File: src/rtl/input_debouncer.sv
// rtl/input_debouncer.sv - per-channel 2-FF synchroniser and stability FSM with rise/fall pulses
module input_debouncer #(
   parameter int WIDTH         = 4,
   parameter int STABLE_CYCLES = 16
) (
   input  logic             clk_i,
   input  logic             nrst_i,
   input  logic [WIDTH-1:0] raw_i,
   output logic [WIDTH-1:0] level_o,
   output logic [WIDTH-1:0] rise_o,
   output logic [WIDTH-1:0] fall_o
);

   localparam int CW = $clog2(STABLE_CYCLES + 1);
   localparam logic [CW-1:0] CNT_ZERO = '0;
   localparam logic [CW-1:0] CNT_ONE  = CW'(1);
   localparam logic [CW-1:0] CNT_LAST = CW'(STABLE_CYCLES - 1);

   typedef enum logic [1:0] {
      S_LOW     = 2'd0,
      S_TO_HIGH = 2'd1,
      S_HIGH    = 2'd2,
      S_TO_LOW  = 2'd3
   } state_t;

   logic [WIDTH-1:0] sync1_q, sync1_d;
   logic [WIDTH-1:0] sync2_q, sync2_d;
   logic [WIDTH-1:0] level_q, level_d;
   logic [WIDTH-1:0] rise_q, rise_d;
   logic [WIDTH-1:0] fall_q, fall_d;
   state_t           state_q [WIDTH];
   state_t           state_d [WIDTH];
   logic [CW-1:0]    cnt_q   [WIDTH];
   logic [CW-1:0]    cnt_d   [WIDTH];

   // Two-stage synchroniser; the FSMs only ever look at the second stage.
   always_comb begin
      sync1_d = raw_i;
      sync2_d = sync1_q;
   end

   // Per-channel stability FSM: a new level is accepted only after an unbroken run
   // of STABLE_CYCLES equal samples; any reversal drops back and restarts the count.
   always_comb begin
      level_d = level_q;
      rise_d  = '0;
      fall_d  = '0;
      for (int k = 0; k < WIDTH; k++) begin
         state_d[k] = state_q[k];
         cnt_d[k]   = cnt_q[k];
         case (state_q[k])
            S_LOW: begin
               if (sync2_q[k]) begin
                  state_d[k] = S_TO_HIGH;
                  cnt_d[k]   = CNT_ONE;
               end else begin
                  cnt_d[k]   = CNT_ZERO;
               end
            end
            S_TO_HIGH: begin
               if (!sync2_q[k]) begin
                  state_d[k] = S_LOW;
                  cnt_d[k]   = CNT_ZERO;
               end else if (cnt_q[k] == CNT_LAST) begin
                  state_d[k] = S_HIGH;
                  cnt_d[k]   = CNT_ZERO;
                  level_d[k] = 1'b1;
                  rise_d[k]  = 1'b1;
               end else begin
                  cnt_d[k]   = cnt_q[k] + CNT_ONE;
               end
            end
            S_HIGH: begin
               if (!sync2_q[k]) begin
                  state_d[k] = S_TO_LOW;
                  cnt_d[k]   = CNT_ONE;
               end else begin
                  cnt_d[k]   = CNT_ZERO;
               end
            end
            S_TO_LOW: begin
               if (sync2_q[k]) begin
                  state_d[k] = S_HIGH;
                  cnt_d[k]   = CNT_ZERO;
               end else if (cnt_q[k] == CNT_LAST) begin
                  state_d[k] = S_LOW;
                  cnt_d[k]   = CNT_ZERO;
                  level_d[k] = 1'b0;
                  fall_d[k]  = 1'b1;
               end else begin
                  cnt_d[k]   = cnt_q[k] + CNT_ONE;
               end
            end
            default: begin
               state_d[k] = S_LOW;
               cnt_d[k]   = CNT_ZERO;
               level_d[k] = 1'b0;
            end
         endcase
      end
   end

   // State registers; reset clears everything so no pulse appears on entry or exit.
   always_ff @(posedge clk_i or negedge nrst_i) begin
      if (!nrst_i) begin
         sync1_q <= '0;
         sync2_q <= '0;
         level_q <= '0;
         rise_q  <= '0;
         fall_q  <= '0;
         for (int k = 0; k < WIDTH; k++) begin
            state_q[k] <= S_LOW;
            cnt_q[k]   <= CNT_ZERO;
         end
      end else begin
         sync1_q <= sync1_d;
         sync2_q <= sync2_d;
         level_q <= level_d;
         rise_q  <= rise_d;
         fall_q  <= fall_d;
         for (int k = 0; k < WIDTH; k++) begin
            state_q[k] <= state_d[k];
            cnt_q[k]   <= cnt_d[k];
         end
      end
   end

   assign level_o = level_q;
   assign rise_o  = rise_q;
   assign fall_o  = fall_q;

endmodule

File: config.mk
export PLATFORM = asap7
export DESIGN_NAME = input_debouncer
export DESIGN_NICKNAME = d
export VERILOG_FILES = /design/src/rtl/input_debouncer.sv
export SDC_FILE = /design/constraint.sdc
export NUM_CORES = 1
export LEC_CHECK = 0
export BUFFER_PORTS_ARGS = -buffer_cell BUFx2_ASAP7_75t_R
export CAP_MARGIN = 10
export CORE_AREA = 1.2 1.2 9.4 9.6
export CORNER = BC
export CTS_BUF_LIST = BUFx2_ASAP7_75t_R
export CTS_CLUSTER_DIAMETER = 25
export CTS_CLUSTER_SIZE = 20
export DETAILED_ROUTE_END_ITERATION = 10
export DIE_AREA = 0 0 10.6 10.8
export GPL_TIMING_DRIVEN = 0
export MAX_ROUTING_LAYER = M5
export PLACE_DENSITY_LB_ADDON = 0.12
export SLEW_MARGIN = 0
export SYNTH_ARGS = -nofsm -noshare
export SYNTH_HDL_FRONTEND = slang
export SYNTH_SLANG_ARGS = --single-unit
File: constraint.sdc
# times in ps, capacitances in fF
create_clock -name clk_i -period 280 [get_ports clk_i]
set_input_delay 14 -clock clk_i [delete_from_list [all_inputs] [get_ports clk_i]]
set_output_delay 14 -clock clk_i [all_outputs]
set_load 5 [all_outputs]
### Word-level counts from Yosys, hierarchy flattened

Index checks and enable logic that the tools add are counted.

| storage, ports and cells | value |
|---|---|
| output and inout port bits | 12 |
| bits of input ports | 6 |
| memory bits (read-only) | 0 |
| memories kept | 0 |
| logic and storage cells | 176 |
| memory bits (writable) | 0 |
| bits in latches | 0 |
| bits in registers | 48 |

| cells by class | value |
|---|---|
| reduce and logical (&&, ||, !) cells | 16 |
| bitwise gates (word level) | 0 |
| magnitude comparators | 0 |
| multiplexer cells | 92 |
| divide/modulo/power cells | 0 |
| eq/ne operators | 48 |
| $add $sub $neg | 4 |
| shifts and indexed selects | 0 |
| $mul | 0 |

Operators by type and width:

| kind | number |
|---|---|
| $pmux 5 s4 | 4 |
| $mux 5 | 12 |
| $mux 2 | 24 |
| $ne 2x2->1 const B | 24 |
| $mux 1 | 44 |
| $pmux 2 s4 | 4 |
| $ne 3x3->1 const B | 8 |
| $add 5x1->5 const B | 4 |
| $eq 5x4->1 const B | 4 |
| $reduce_and 5->1 | 4 |
| $eq 2x2->1 const B | 8 |
| $reduce_and 4->1 | 4 |
| $eq 2x1->1 const B | 4 |
| $logic_not 2->1 | 4 |
| $pmux 1 s2 | 4 |
| $reduce_bool 2->1 | 4 |

### Logic depth before layout (Yosys ltp)

Gate-level depths: netlist of run 1.

| logic depth | value |
|---|---|
| depth after elaboration | 4 |
| mapped depth | 4 |
| depth with buffers taken out | 3 |

### Worst setup path after synthesis of run 1

Ideal clock, no wire load.

| path | value |
|---|---|
| path kind | register to register |
| start point | register cnt_q[6] in the netlist's numbering |
| end point | register level_q[2], in the netlist level_o[2] |
| period minus slack after synthesis | 156.4 ps |
| setup time | 5.9 ps |
| setup slack | 123.6 ps |
| cell stages (with the launch flop) | 4 |
| arrival time | 150.5 ps |
| data required time | 274.1 ps |
| path buffers | 0 |
| path through | DFFASRHQNx1 OR4x1 OR5x1 OA211x2 |

| between the ends | value |
|---|---|
| word-level cells in the longest chain between the ends | 3 |
| elaborated cells between the ends (all ways) | 4 |
| classes of those cells | eq/ne (3); reduce/logical (1) |

RTL lines:

| what | RTL line | RTL |
|---|---|---|
| from (decl) | 33 | `logic [CW-1:0] cnt_q [WIDTH];` |
| from (signal, indexed assignment) | 123 | `cnt_q[k] <= cnt_d[k];` |
| $eq 5x4->1 (*) | 64, 85 |  |
| $ne 2x2->1 (no source line) | n/a |  |
| $reduce_and 5->1 (no source line) (*) | n/a |  |
| to (signal assigned) | 118 | `level_q <= level_d;` |
| to (decl) | 28 | `logic [WIDTH-1:0] level_q, level_d;` |

Mark *: on every way between the ends. The rest lies on a longest branch, timed or not.
A chain may end at the register's enable or synchronous reset.

### Worst setup path after layout of run 1

Same ends and word-level chain as after synthesis.

==> metrics.txt, run 1 <==
# TYPE chip_impl_metric gauge
chip_impl_metric{name="mappedNetlistArea",unit="um^2"} 30.1
chip_impl_metric{name="cp_data_arrival_time",unit="ps"} 205
chip_impl_info{name="synthFlopType",value="DFFASRHQNx1_ASAP7_75t_R"} 1
chip_impl_metric{name="globalRoute.totalOverflow",unit=""} 0
chip_impl_metric{name="postPlaceCellArea",unit="um^2"} 35.2
chip_impl_metric{name="period_needed",unit="ps"} 164
chip_impl_metric{name="detail_route.wirelength",unit="um"} 412
chip_impl_metric{name="core_area",unit="um^2"} 66.0
chip_impl_metric{name="ys_seq_elements",unit=""} 48
chip_impl_metric{name="start_util",unit="%"} 45.6
chip_impl_metric{name="ys_async_sr_fraction",unit="%"} 100
chip_impl_metric{name="yosysSeqAreaShare",unit="%"} 60.4
chip_impl_metric{name="numClockSinks",unit=""} 48
chip_impl_info{name="cts.root.buffer_cell",value="BUFx2_ASAP7_75t_R"} 1
chip_impl_metric{name="dp_hpwl",unit="um"} 284
chip_impl_metric{name="drt_iter0_drc",unit=""} 35
chip_impl_metric{name="leakage_power",unit="nW"} 14.8
chip_impl_metric{name="chipWidth",unit="um"} 10.6
chip_impl_metric{name="post-route-period-util",unit="%"} 58.5
chip_impl_metric{name="viasPerCell",unit=""} 5.52
chip_impl_metric{name="netlist-cell-type-count",unit=""} 26
chip_impl_metric{name="yosysWarningCount",unit=""} 1
chip_impl_metric{name="maxCapViolations",unit=""} 0
chip_impl_info{name="crit_path_end_kind",value="register"} 1
chip_impl_metric{name="synth_largest_type_area_fraction",unit="%"} 60.4
chip_impl_metric{name="holdWs",unit="ps"} 0.677
chip_impl_metric{name="grt_start_max_net_pins",unit=""} 49
chip_impl_metric{name="finalInstanceArea",unit="um^2"} 36.5
chip_impl_info{name="grt_setup_unrepaired",value="no"} 1
chip_impl_metric{name="route.detailed.drc",unit=""} 0
chip_impl_metric{name="power.ir.vdd_worst",unit="V"} 0.00191
chip_impl_metric{name="io-pin-count",unit=""} 18
chip_impl_metric{name="slew-limit-headroom",unit="%"} 52.9
chip_impl_metric{name="drt_first_pass_iters",unit=""} 3
chip_impl_info{name="critical_path_class",value="register to register"} 1
chip_impl_metric{name="synth.avg_cell_area",unit="um^2"} 0.170
chip_impl_info{name="run_status",value="complete, no violations"} 1
chip_impl_metric{name="filler_cell_count",unit=""} 347
chip_impl_metric{name="p_per_area",unit="mW/mm^2"} 9040
chip_impl_metric{name="global_route_wire_length_before_repair",unit="um"} 689
chip_impl_info{name="min-delay-path-class",value="input port to asynchronous set/reset pin"} 1
chip_impl_info{name="startpoint_type",value="register"} 1
chip_impl_metric{name="fin_tns_setup",unit="ps"} 0
chip_impl_metric{name="port_buffers",unit=""} 17
chip_impl_metric{name="synthToLayoutAreaGrowth",unit="%"} 21.3
chip_impl_info{name="yosys.area.top_type",value="DFFASRHQNx1_ASAP7_75t_R"} 1
chip_impl_metric{name="num_vias",unit=""} 1765
chip_impl_metric{name="insertedDiodeCount",unit=""} 0
chip_impl_metric{name="final_core_utilization",unit="%"} 55.3
chip_impl_metric{name="report.final.slew_viol_count",unit=""} 0
chip_impl_metric{name="via_count_of_the_first_global_routing_pass",unit=""} 1651
chip_impl_metric{name="required",unit="ps"} 321
chip_impl_metric{name="clkLatencyLatePin",unit="ps"} 40
chip_impl_metric{name="pre_cts_slack",unit="ps"} 118
chip_impl_metric{name="final_layout_size_suffix_gt1_share",unit="%"} 28.5
chip_impl_metric{name="global_route.usage.total",unit="%"} 6.11
chip_impl_metric{name="worstPathMaxFanout",unit=""} 6
chip_impl_metric{name="die-height",unit="um"} 10.8
chip_impl_metric{name="gp_congestion",unit=""} 0.577
chip_impl_metric{name="finalNonFillerCells",unit=""} 320
chip_impl_metric{name="placedCellCount",unit=""} 301
chip_impl_metric{name="floorplan.die_area",unit="um^2"} 114
chip_impl_metric{name="clock_skew",unit="ps"} 3.87
chip_impl_info{name="clock_tree_from_tritoncts",value="done"} 1
chip_impl_metric{name="ant_nets",unit=""} 0
chip_impl_metric{name="netlist_instances",unit=""} 177
chip_impl_metric{name="drt-wirelength-per-cell",unit="um"} 1.29
chip_impl_metric{name="timing.final.hold_violations",unit=""} 0
chip_impl_metric{name="timing.final.ws_setup",unit="ps"} 116
chip_impl_metric{name="cts_max_level",unit=""} 2
chip_impl_metric{name="fmax",unit="MHz"} 6100
chip_impl_metric{name="cts.reportedPaths.clkPinSlew",unit="ps"} 29
chip_impl_info{name="yosys-top-cells-area",value="DFFASRHQNx1_ASAP7_75t_R (60%), INVx1_ASAP7_75t_R (5.1%), XOR2x2_ASAP7_75t_R (4.8%)"} 1
chip_impl_metric{name="max_slew.worst_pin.slew",unit="ps"} 151
chip_impl_metric{name="row_count",unit=""} 30
chip_impl_metric{name="nets",unit=""} 266
chip_impl_metric{name="clock_tree.buffer_depth",unit=""} 2
chip_impl_metric{name="cts-buffers-inserted",unit=""} 5
chip_impl_metric{name="design_power_total",unit="uW"} 330
chip_impl_metric{name="setup_viol",unit=""} 0
[sequential cells by signal, summed over array words and instances, names as in the netlist]
signal,count
fall_o,4
sync1_q,4
sync2_q,4
state_q,8
rise_o,4
level_o,4
cnt_q,20
[critical path, stage by stage (launching register included)]
cell and delay, ps:
DFFASRHQNx1_ASAP7_75t_R 63, OR4x1_ASAP7_75t_R 36, OR5x1_ASAP7_75t_R 36, OA211x2_ASAP7_75t_R 29
[cells in the final DEF, fill, tap and decap left out, types with 6 or more instances in the layout]
master	instances
OR4x1_ASAP7_75t_R	6
XOR2x2_ASAP7_75t_R	9
AND3x1_ASAP7_75t_R	12
TIEHIx1_ASAP7_75t_R	48
DFFASRHQNx1_ASAP7_75t_R	48
OA21x2_ASAP7_75t_R	6
INVx1_ASAP7_75t_R	35
BUFx2_ASAP7_75t_R	35
NOR2x1_ASAP7_75t_R	7
OA211x2_ASAP7_75t_R	6
AND2x2_ASAP7_75t_R	11
[cell type report]
cell class | count | area [um^2] | share of cell area [%]
Buffer | 1 | 0.146 | 0.399
Sequential cell | 48 | 18.2 | 49.8
Clock buffer | 6 | 0.437 | 1.20
Clock inverter | 1 | 0.0583 | 0.160
Tie cell | 48 | 2.10 | 5.75
Tap cell | 60 | 1.75 | 4.79
Timing Repair Buffer | 29 | 2.11 | 5.79
Multi-Input combinational cell | 92 | 10.2 | 27.9
Inverter | 35 | 1.53 | 4.19
[cell usage after synthesis, types with 2 or more instances]
cell type,instances
DFFASRHQNx1_ASAP7_75t_R,48
INVx1_ASAP7_75t_R,35
AND3x1_ASAP7_75t_R,12
AND2x2_ASAP7_75t_R,11
XOR2x2_ASAP7_75t_R,9
NOR2x1_ASAP7_75t_R,7
OA211x2_ASAP7_75t_R,6
OA21x2_ASAP7_75t_R,6
OR4x1_ASAP7_75t_R,6
AND5x1_ASAP7_75t_R,5
OR3x1_ASAP7_75t_R,5
NOR3x1_ASAP7_75t_R,4
AOI21x1_ASAP7_75t_R,3
NAND2x1_ASAP7_75t_R,3
OAI21x1_ASAP7_75t_R,3
AO21x1_ASAP7_75t_R,2
OR3x4_ASAP7_75t_R,2
OR5x1_ASAP7_75t_R,2
[worst paths after layout]
check	cells past startpoint	endpoint	start	slack, ps
max in group asynchronous	1	cnt_q[12]$_DFF_PN0_	nrst_i	251
setup reg to reg	3	level_o[2]$_DFFE_PN0P_	cnt_q[6]$_DFF_PN0_	116
hold / removal	1	state_q[0]$_DFFE_PN0P_	nrst_i	0.7
hold reg to reg	1	sync2_q[2]$_DFF_PN0_	sync1_q[2]$_DFF_PN0_	28
min in group clk_i	4	sync1_q[1]$_DFF_PN0_	raw_i[1]	5
setup / recovery	3	level_o[2]$_DFFE_PN0P_	cnt_q[6]$_DFF_PN0_	116
[logic make-up (layout without fill, tap and decap cells)]
family | count (synthesis) | count (layout) | synth area share, %
compound gates | 23 | 23 | 9.15
xor+xnor | 10 | 10 | 5.32
buf+inv | 36 | 72 | 5.57
flops | 48 | 48 | 60.4
other cells | 1 | 48 | 0.145
simple gates | 59 | 59 | 19.4
[where the power goes]
part           internal [mW]  switching, mW  total [mW]
sequential             0.170        0.00913       0.179
combinational         0.0206         0.0236      0.0443
clock                 0.0301         0.0768       0.107
[layer usage]
metal | global-route usage, % | up-vias | routed length [um]
M1 | - | 701 | -
M7 | - | - | 0
M6 | - | 0 | 0
M4 | 1.84 | 12 | 24
M5 | 1.80 | 0 | 13
M3 | 9.48 | 57 | 209
M2 | 9.88 | 995 | 164
[timing repair]
item                                   CTS  global route
setup buffers                            0             0
hold buffers                            12             0
endpoints found under the hold margin    4             0
resized for setup                        0             0
Note: power is estimated with default switching activity, not from simulation.
==> inputs of run 2 (changes only) <==
==> constraint.sdc (replaced) <==
# times in ps, capacitances in fF
create_clock -name clk_i -period 165 [get_ports clk_i]
set_input_delay 8.25 -clock clk_i [delete_from_list [all_inputs] [get_ports clk_i]]
set_output_delay 8.25 -clock clk_i [all_outputs]
set_load 5 [all_outputs]
==> run 2 against run 1 <==
Net effect:
- global-route usage is 0.13 points higher
- power rose by 71%
- first-iteration DRC count is 8.6% higher
- fmax rose by 2.2%
- critical path type unchanged
- largest power group unchanged
- highest routed layer unchanged
==> metrics.txt, run 2 (synthesized netlist as in run 1, its figures left out) <==
# TYPE chip_impl_metric gauge
chip_impl_info{name="run_status",value="complete, no violations"} 1
chip_impl_metric{name="fmax",unit="MHz"} 6240
chip_impl_info{name="crit_path_top_delay_cell",value="DFFASRHQNx1_ASAP7_75t_R"} 1
chip_impl_info{name="cts.root.buffer_cell",value="BUFx2_ASAP7_75t_R"} 1
chip_impl_metric{name="drt_first_pass_iters",unit=""} 3
chip_impl_info{name="registers.top_by_ff_count",value="cnt_q"} 1
chip_impl_metric{name="insertedDiodeCount",unit=""} 0
chip_impl_info{name="critical_path_class",value="register to register"} 1
chip_impl_metric{name="route.detailed.drc",unit=""} 0
chip_impl_metric{name="critical_path.max_stage_delay",unit="ps"} 46
chip_impl_metric{name="power.clock.fraction",unit="%"} 32.0
chip_impl_metric{name="grt_start_max_net_pins",unit=""} 49
chip_impl_metric{name="nets",unit=""} 274
chip_impl_metric{name="row_count",unit=""} 30
chip_impl_info{name="crit_path_cell_trace",value="BUFx6f > OR4x1 > OR5x1 > OA211x2"} 1
chip_impl_metric{name="slew-limit-headroom",unit="%"} 51.0
chip_impl_metric{name="setup_viol",unit=""} 0
chip_impl_metric{name="chipWidth",unit="um"} 10.6
chip_impl_metric{name="rrSetupSlack",unit="ps"} 5
chip_impl_metric{name="seq_power_share",unit="%"} 53.6
chip_impl_metric{name="gp_congestion",unit=""} 0.577
chip_impl_metric{name="area_of_the_multi_input_gates",unit="um^2"} 10.2
chip_impl_info{name="biggestRegsByFlops",value="cnt_q (20), state_q (8)"} 1
chip_impl_metric{name="power.internal",unit="uW"} 379
chip_impl_info{name="startpoint_type",value="register"} 1
chip_impl_metric{name="clock_tree.buffer_depth",unit=""} 2
chip_impl_metric{name="critical_path.n_buffers_inverters",unit=""} 1
chip_impl_metric{name="global_route_wire_length_before_repair",unit="um"} 703
chip_impl_metric{name="seqCellArea",unit="um^2"} 18.2
chip_impl_metric{name="clock_skew",unit="ps"} 3.80
chip_impl_metric{name="maxCapViolations",unit=""} 0
chip_impl_metric{name="period_needed",unit="ps"} 160
chip_impl_metric{name="viasPerCell",unit=""} 5.41
chip_impl_metric{name="power.switching",unit="uW"} 187
chip_impl_metric{name="post_cts_resized",unit=""} 0
chip_impl_metric{name="floorplan.die_area",unit="um^2"} 114
chip_impl_metric{name="report.final.slew_viol_count",unit=""} 0
chip_impl_metric{name="cts-buffers-inserted",unit=""} 5
chip_impl_metric{name="timing.final.hold_violations",unit=""} 0
chip_impl_metric{name="start_util",unit="%"} 45.6
chip_impl_metric{name="numClockSinks",unit=""} 48
chip_impl_metric{name="num_vias",unit=""} 1776
chip_impl_metric{name="max_slew.worst_pin.slew",unit="ps"} 157
chip_impl_metric{name="detail_route.wirelength",unit="um"} 416
chip_impl_metric{name="cp_data_arrival_time",unit="ps"} 201
chip_impl_metric{name="clkLatencyLatePin",unit="ps"} 40
chip_impl_metric{name="r2r.worst_path.cells",unit=""} 4
chip_impl_info{name="min-delay-path-class",value="input port to asynchronous set/reset pin"} 1
chip_impl_metric{name="via_count_of_the_first_global_routing_pass",unit=""} 1680
chip_impl_info{name="cpLargestDelayFamily",value="simple AND/OR/NAND/NOR gates"} 1
chip_impl_metric{name="worstPathMaxFanout",unit=""} 7
chip_impl_info{name="grt_setup_unrepaired",value="no"} 1
chip_impl_metric{name="cts_max_level",unit=""} 2
chip_impl_metric{name="power.combinational.fraction",unit="%"} 14.3
chip_impl_metric{name="fin_tns_setup",unit="ps"} 0
chip_impl_metric{name="ant_nets",unit=""} 0
chip_impl_metric{name="synthToLayoutAreaGrowth",unit="%"} 23.4
chip_impl_metric{name="core_area",unit="um^2"} 66.0
chip_impl_metric{name="drt_iter0_drc",unit=""} 38
chip_impl_metric{name="io-pin-count",unit=""} 18
chip_impl_metric{name="global_route.usage.total",unit="%"} 6.24
chip_impl_info{name="regToRegEndpoint",value="level_o[2]$_DFFE_PN0P_"} 1
chip_impl_info{name="most-common-layout-cells",value="DFFASRHQNx1_ASAP7_75t_R (48), TIEHIx1_ASAP7_75t_R (48), BUFx2_ASAP7_75t_R (40), INVx1_ASAP7_75t_R (35), AND3x1_ASAP7_75t_R (12)"} 1
chip_impl_metric{name="p_sw_share",unit="%"} 33.0
chip_impl_metric{name="holdWs",unit="ps"} 3.08
chip_impl_metric{name="filler_cell_count",unit=""} 353
chip_impl_info{name="crit_path_end_kind",value="register"} 1
chip_impl_metric{name="dp_hpwl",unit="um"} 284
chip_impl_metric{name="globalRoute.totalOverflow",unit=""} 0
chip_impl_info{name="worst_r2r_startpoint",value="cnt_q[5]$_DFF_PN0_"} 1
chip_impl_metric{name="design_power_total",unit="uW"} 565
chip_impl_metric{name="die-height",unit="um"} 10.8
chip_impl_metric{name="port_buffers",unit=""} 17
chip_impl_metric{name="p_per_area",unit="mW/mm^2"} 15200
chip_impl_metric{name="largest_register_ff_count",unit=""} 20
chip_impl_metric{name="post-route-period-util",unit="%"} 97.1
chip_impl_info{name="clock_tree_from_tritoncts",value="done"} 1
chip_impl_metric{name="drt-wirelength-per-cell",unit="um"} 1.27
chip_impl_metric{name="required",unit="ps"} 206
chip_impl_metric{name="final_layout_size_suffix_gt1_share",unit="%"} 30.6
chip_impl_metric{name="leakage_power",unit="nW"} 15.4
chip_impl_metric{name="power.ir.vdd_worst",unit="V"} 0.00322
chip_impl_metric{name="cts.reportedPaths.clkPinSlew",unit="ps"} 30
## run 2: cell count changes in the layout (fill, tap and decap cells not counted)
cell	change
BUFx2_ASAP7_75t_R	+5
BUFx3_ASAP7_75t_R	+3
## run 2: through the flow
stage / utilization (%) / worst slack, ps / area [um^2] / cells
CTS: 55.9 / 1.39 / 36.9 / 325
global placement: 53.2 / 3.10 / 35.2 / 301
detailed placement: 53.2 / 2.67 / 35.2 / 301
global route: 56.3 / 0.639 / 37.2 / 328
floorplan: - / 8.59 / 32.2 / 224
finish: 56.3 / 4.78 / 37.2 / 328
## run 2: worst max-delay path by stage
stage | startpoint | endpoint | slack (ps) | cells after the start
after global placement | cnt_q[6]$_DFF_PN0_ | level_o[2]$_DFFE_PN0P_ | 3 | 3
final | cnt_q[5]$_DFF_PN0_ | level_o[2]$_DFFE_PN0P_ | 5 | 4
after CTS | cnt_q[6]$_DFF_PN0_ | level_o[2]$_DFFE_PN0P_ | 1 | 3
after detailed placement | cnt_q[6]$_DFF_PN0_ | level_o[2]$_DFFE_PN0P_ | 3 | 3
after global routing | cnt_q[5]$_DFF_PN0_ | level_o[2]$_DFFE_PN0P_ | 0.6 | 4
after floorplan | cnt_q[6]$_DFF_PN0_ | level_o[2]$_DFFE_PN0P_ | 9 | 3
## run 2: final cells by class
cell class | count | share of cell area, %
repair buffers | 37 | 7.38
inverters | 35 | 4.12
multi-input cells | 92 | 27.5
well taps | 60 | 4.71
tie cells | 48 | 5.65
clock inverters | 1 | 0.157
clock buffers | 6 | 1.18
plain buffers | 1 | 0.392
flip-flops and latches | 48 | 49.0
## run 2: layer usage
metal	global-route usage [%]	wire [um]	up-vias
M7	-	0	-
M3	9.75	211	51
M1	-	-	717
M5	1.87	15	0
M2	9.94	165	995
M6	-	0	0
M4	1.91	24	13
## run 2: power groups by stage
| stage | clock (mW) | combinational (mW) | sequential [mW] |
|---|---|---|---|
| 2_1_floorplan | 0 | 0.0534 | 0.311 |
| 3_3_place_gp | 0 | 0.0685 | 0.313 |
| 3_5_place_dp | 0 | 0.0689 | 0.313 |
| 4_1_cts | 0.188 | 0.0776 | 0.304 |
| 5_1_grt | 0.196 | 0.0860 | 0.304 |
| 6_report | 0.181 | 0.0811 | 0.303 |
## run 2: repair_timing
| item | CTS | global route |
|---|---|---|
| setup buffers | 0 | 3 |
| hold buffers | 17 | 0 |
| endpoints found under the setup margin | 0 | 2 |
| endpoints found under the hold margin | 33 | 0 |
==> inputs of run 3 (changes only) <==
--- a/config.mk
+++ b/config.mk
@@ -15,6 +15,7 @@
 export DETAILED_ROUTE_END_ITERATION = 10
 export DIE_AREA = 0 0 10.6 10.8
 export GPL_TIMING_DRIVEN = 0
+export HOLD_SLACK_MARGIN = 8.0
 export MAX_ROUTING_LAYER = M5
 export PLACE_DENSITY_LB_ADDON = 0.12
 export SLEW_MARGIN = 0
==> run 3 against run 2 <==
Net effect:
- largest power group unchanged
- combinational power grew 2%
- worst hold slack gained 8.0 ps
- die area is the same
- count of clock-buffer cells in the layout is the same
- routed wire length grew 0.96%
- sequential share of layout area shrank 0.29 points
- clock skew grew 0.087 ps
- clock power is essentially flat
==> metrics.txt, run 3 (synthesized netlist as in run 1, its figures left out) <==
# TYPE chip_impl_metric gauge
chip_impl_metric{name="slew-limit-headroom",unit="%"} 63.5
chip_impl_metric{name="power.clock.fraction",unit="%"} 32.0
chip_impl_metric{name="numClockSinks",unit=""} 48
chip_impl_metric{name="post-route-period-util",unit="%"} 97.1
chip_impl_metric{name="timing.final.hold_violations",unit=""} 0
chip_impl_metric{name="power.ir.vdd_worst",unit="V"} 0.00322
chip_impl_info{name="run_status",value="complete, no violations"} 1
chip_impl_metric{name="global_route_wire_length_before_repair",unit="um"} 706
chip_impl_info{name="registers.top_by_ff_count",value="cnt_q"} 1
chip_impl_metric{name="chipWidth",unit="um"} 10.6
chip_impl_metric{name="required",unit="ps"} 206
chip_impl_metric{name="rrSetupSlack",unit="ps"} 5
chip_impl_info{name="critical_path_class",value="register to register"} 1
chip_impl_info{name="most-common-layout-cells",value="DFFASRHQNx1_ASAP7_75t_R (48), TIEHIx1_ASAP7_75t_R (48), BUFx2_ASAP7_75t_R (43), INVx1_ASAP7_75t_R (35), AND3x1_ASAP7_75t_R (12)"} 1
chip_impl_metric{name="clock_tree.buffer_depth",unit=""} 2
chip_impl_metric{name="floorplan.die_area",unit="um^2"} 114
chip_impl_metric{name="cts.reportedPaths.clkPinSlew",unit="ps"} 30
chip_impl_info{name="startpoint_type",value="register"} 1
chip_impl_metric{name="dp_hpwl",unit="um"} 284
chip_impl_metric{name="postPlaceCellArea",unit="um^2"} 35.2
chip_impl_metric{name="num_vias",unit=""} 1800
chip_impl_metric{name="power.internal",unit="uW"} 380
chip_impl_metric{name="globalRoute.totalOverflow",unit=""} 0
chip_impl_metric{name="ant_nets",unit=""} 0
chip_impl_metric{name="route.detailed.drc",unit=""} 0
chip_impl_metric{name="clock_skew",unit="ps"} 3.89
chip_impl_metric{name="wl_m4",unit="um"} 24
chip_impl_metric{name="final_layout_size_suffix_gt1_share",unit="%"} 31.4
chip_impl_metric{name="nets",unit=""} 277
chip_impl_metric{name="port_buffers",unit=""} 17
chip_impl_metric{name="gp_congestion",unit=""} 0.577
chip_impl_info{name="grt_setup_unrepaired",value="no"} 1
chip_impl_metric{name="fmax",unit="MHz"} 6240
chip_impl_metric{name="largest_register_ff_count",unit=""} 20
chip_impl_metric{name="drt_iter0_drc",unit=""} 40
chip_impl_metric{name="leakage_power",unit="nW"} 15.5
chip_impl_metric{name="power.combinational.fraction",unit="%"} 14.6
chip_impl_metric{name="detail_route.wirelength",unit="um"} 420
chip_impl_metric{name="die-height",unit="um"} 10.8
chip_impl_metric{name="seq_power_share",unit="%"} 53.5
chip_impl_metric{name="m2Wirelength",unit="um"} 166
chip_impl_info{name="biggestRegsByFlops",value="cnt_q (20), state_q (8)"} 1
chip_impl_info{name="clock_tree_from_tritoncts",value="done"} 1
chip_impl_metric{name="maxCapViolations",unit=""} 0
chip_impl_metric{name="row_count",unit=""} 30
chip_impl_metric{name="drt-wirelength-per-cell",unit="um"} 1.27
chip_impl_metric{name="p_per_area",unit="mW/mm^2"} 15200
chip_impl_metric{name="report.final.slew_viol_count",unit=""} 0
chip_impl_metric{name="synthToLayoutAreaGrowth",unit="%"} 24.1
chip_impl_metric{name="dr_wl_m3",unit="um"} 215
chip_impl_metric{name="cts-buffers-inserted",unit=""} 5
chip_impl_metric{name="grt_start_max_net_pins",unit=""} 36
chip_impl_metric{name="period_needed",unit="ps"} 160
chip_impl_metric{name="insertedDiodeCount",unit=""} 0
chip_impl_metric{name="cts_max_level",unit=""} 2
chip_impl_metric{name="post_cts_resized",unit=""} 0
chip_impl_info{name="crit_path_end_kind",value="register"} 1
chip_impl_metric{name="core_area",unit="um^2"} 66.0
chip_impl_metric{name="holdWs",unit="ps"} 11.1
chip_impl_metric{name="cp_data_arrival_time",unit="ps"} 201
chip_impl_metric{name="finalInstanceArea",unit="um^2"} 37.4
chip_impl_metric{name="setup_viol",unit=""} 0
chip_impl_metric{name="global_route.usage.total",unit="%"} 6.28
chip_impl_metric{name="fin_tns_setup",unit="ps"} 0
chip_impl_metric{name="start_util",unit="%"} 45.6
chip_impl_metric{name="worstPathMaxFanout",unit=""} 7
chip_impl_metric{name="power.switching",unit="uW"} 187
chip_impl_metric{name="clkLatencyLatePin",unit="ps"} 40
chip_impl_metric{name="max_slew.worst_pin.slew",unit="ps"} 117
chip_impl_info{name="cts.root.buffer_cell",value="BUFx2_ASAP7_75t_R"} 1
chip_impl_metric{name="io-pin-count",unit=""} 18
chip_impl_metric{name="viasPerCell",unit=""} 5.44
chip_impl_info{name="min-delay-path-class",value="input port to register"} 1
chip_impl_metric{name="drt_first_pass_iters",unit=""} 3
chip_impl_metric{name="p_sw_share",unit="%"} 33.0
chip_impl_metric{name="via_count_of_the_first_global_routing_pass",unit=""} 1686
-- run 3: repair_timing --
item                                    4_1_cts  5_1_grt
setup buffers                                 0        3
endpoints found under the hold margin        52        0
endpoints found under the setup margin        0        2
hold buffers                                 20        0
-- run 3: through the flow --
stage / setup WS (ps) / utilization (%) / total power, mW / instances
floorplan: 8.59 / - / 0.364 / 224
global placement: 3.10 / 53.2 / 0.381 / 301
detailed placement: 2.67 / 53.2 / 0.382 / 301
CTS: 1.39 / 56.2 / 0.571 / 328
global route: 0.639 / 56.6 / 0.588 / 331
finish: 4.78 / 56.6 / 0.567 / 331
-- run 3: power by group through the flow --
stage	registers [mW]	logic, mW	clock network [mW]
finish	0.303	0.0827	0.181
floorplan	0.311	0.0534	0
detailed placement	0.313	0.0689	0
global route	0.304	0.0877	0.196
CTS	0.304	0.0791	0.188
global placement	0.313	0.0685	0
-- run 3: layout make-up --
cell class,count,area [um^2]
Inverter,35,1.53
Sequential cell,48,18.2
Clock inverter,1,0.0583
Clock buffer,6,0.437
Timing Repair Buffer,40,2.96
Tap cell,60,1.75
Tie cell,48,2.10
Fill cell,352,28.7
Multi-Input combinational cell,92,10.2
Buffer,1,0.146
-- run 3: final timing paths --
kind / start / to / cells past startpoint
max reg2reg: cnt_q[5]$_DFF_PN0_ / level_o[2]$_DFFE_PN0P_ / 4
min: raw_i[1] / sync1_q[1]$_DFF_PN0_ / 5
max: cnt_q[5]$_DFF_PN0_ / level_o[2]$_DFFE_PN0P_ / 4
max in group asynchronous: nrst_i / rise_o[3]$_DFF_PN0_ / 5
min reg2reg: sync1_q[2]$_DFF_PN0_ / sync2_q[2]$_DFF_PN0_ / 1
min in group asynchronous: nrst_i / sync1_q[3]$_DFF_PN0_ / 4
-- run 3: critical path, cell delays in order, from the launching register on --
cell and delay [ps]:
DFFASRHQNx1_ASAP7_75t_R 46, BUFx6f_ASAP7_75t_R 18, OR4x1_ASAP7_75t_R 31, OR5x1_ASAP7_75t_R 36
OA211x2_ASAP7_75t_R 29
-- run 3: metal layers --
metal,vias up,share of wire (%),track usage [%]
M6,0,0,-
M4,14,5.7,1.91
M1,723,-,-
M5,0,3.3,1.87
M7,-,0,-
M2,1015,40,9.91
M3,48,51,9.89
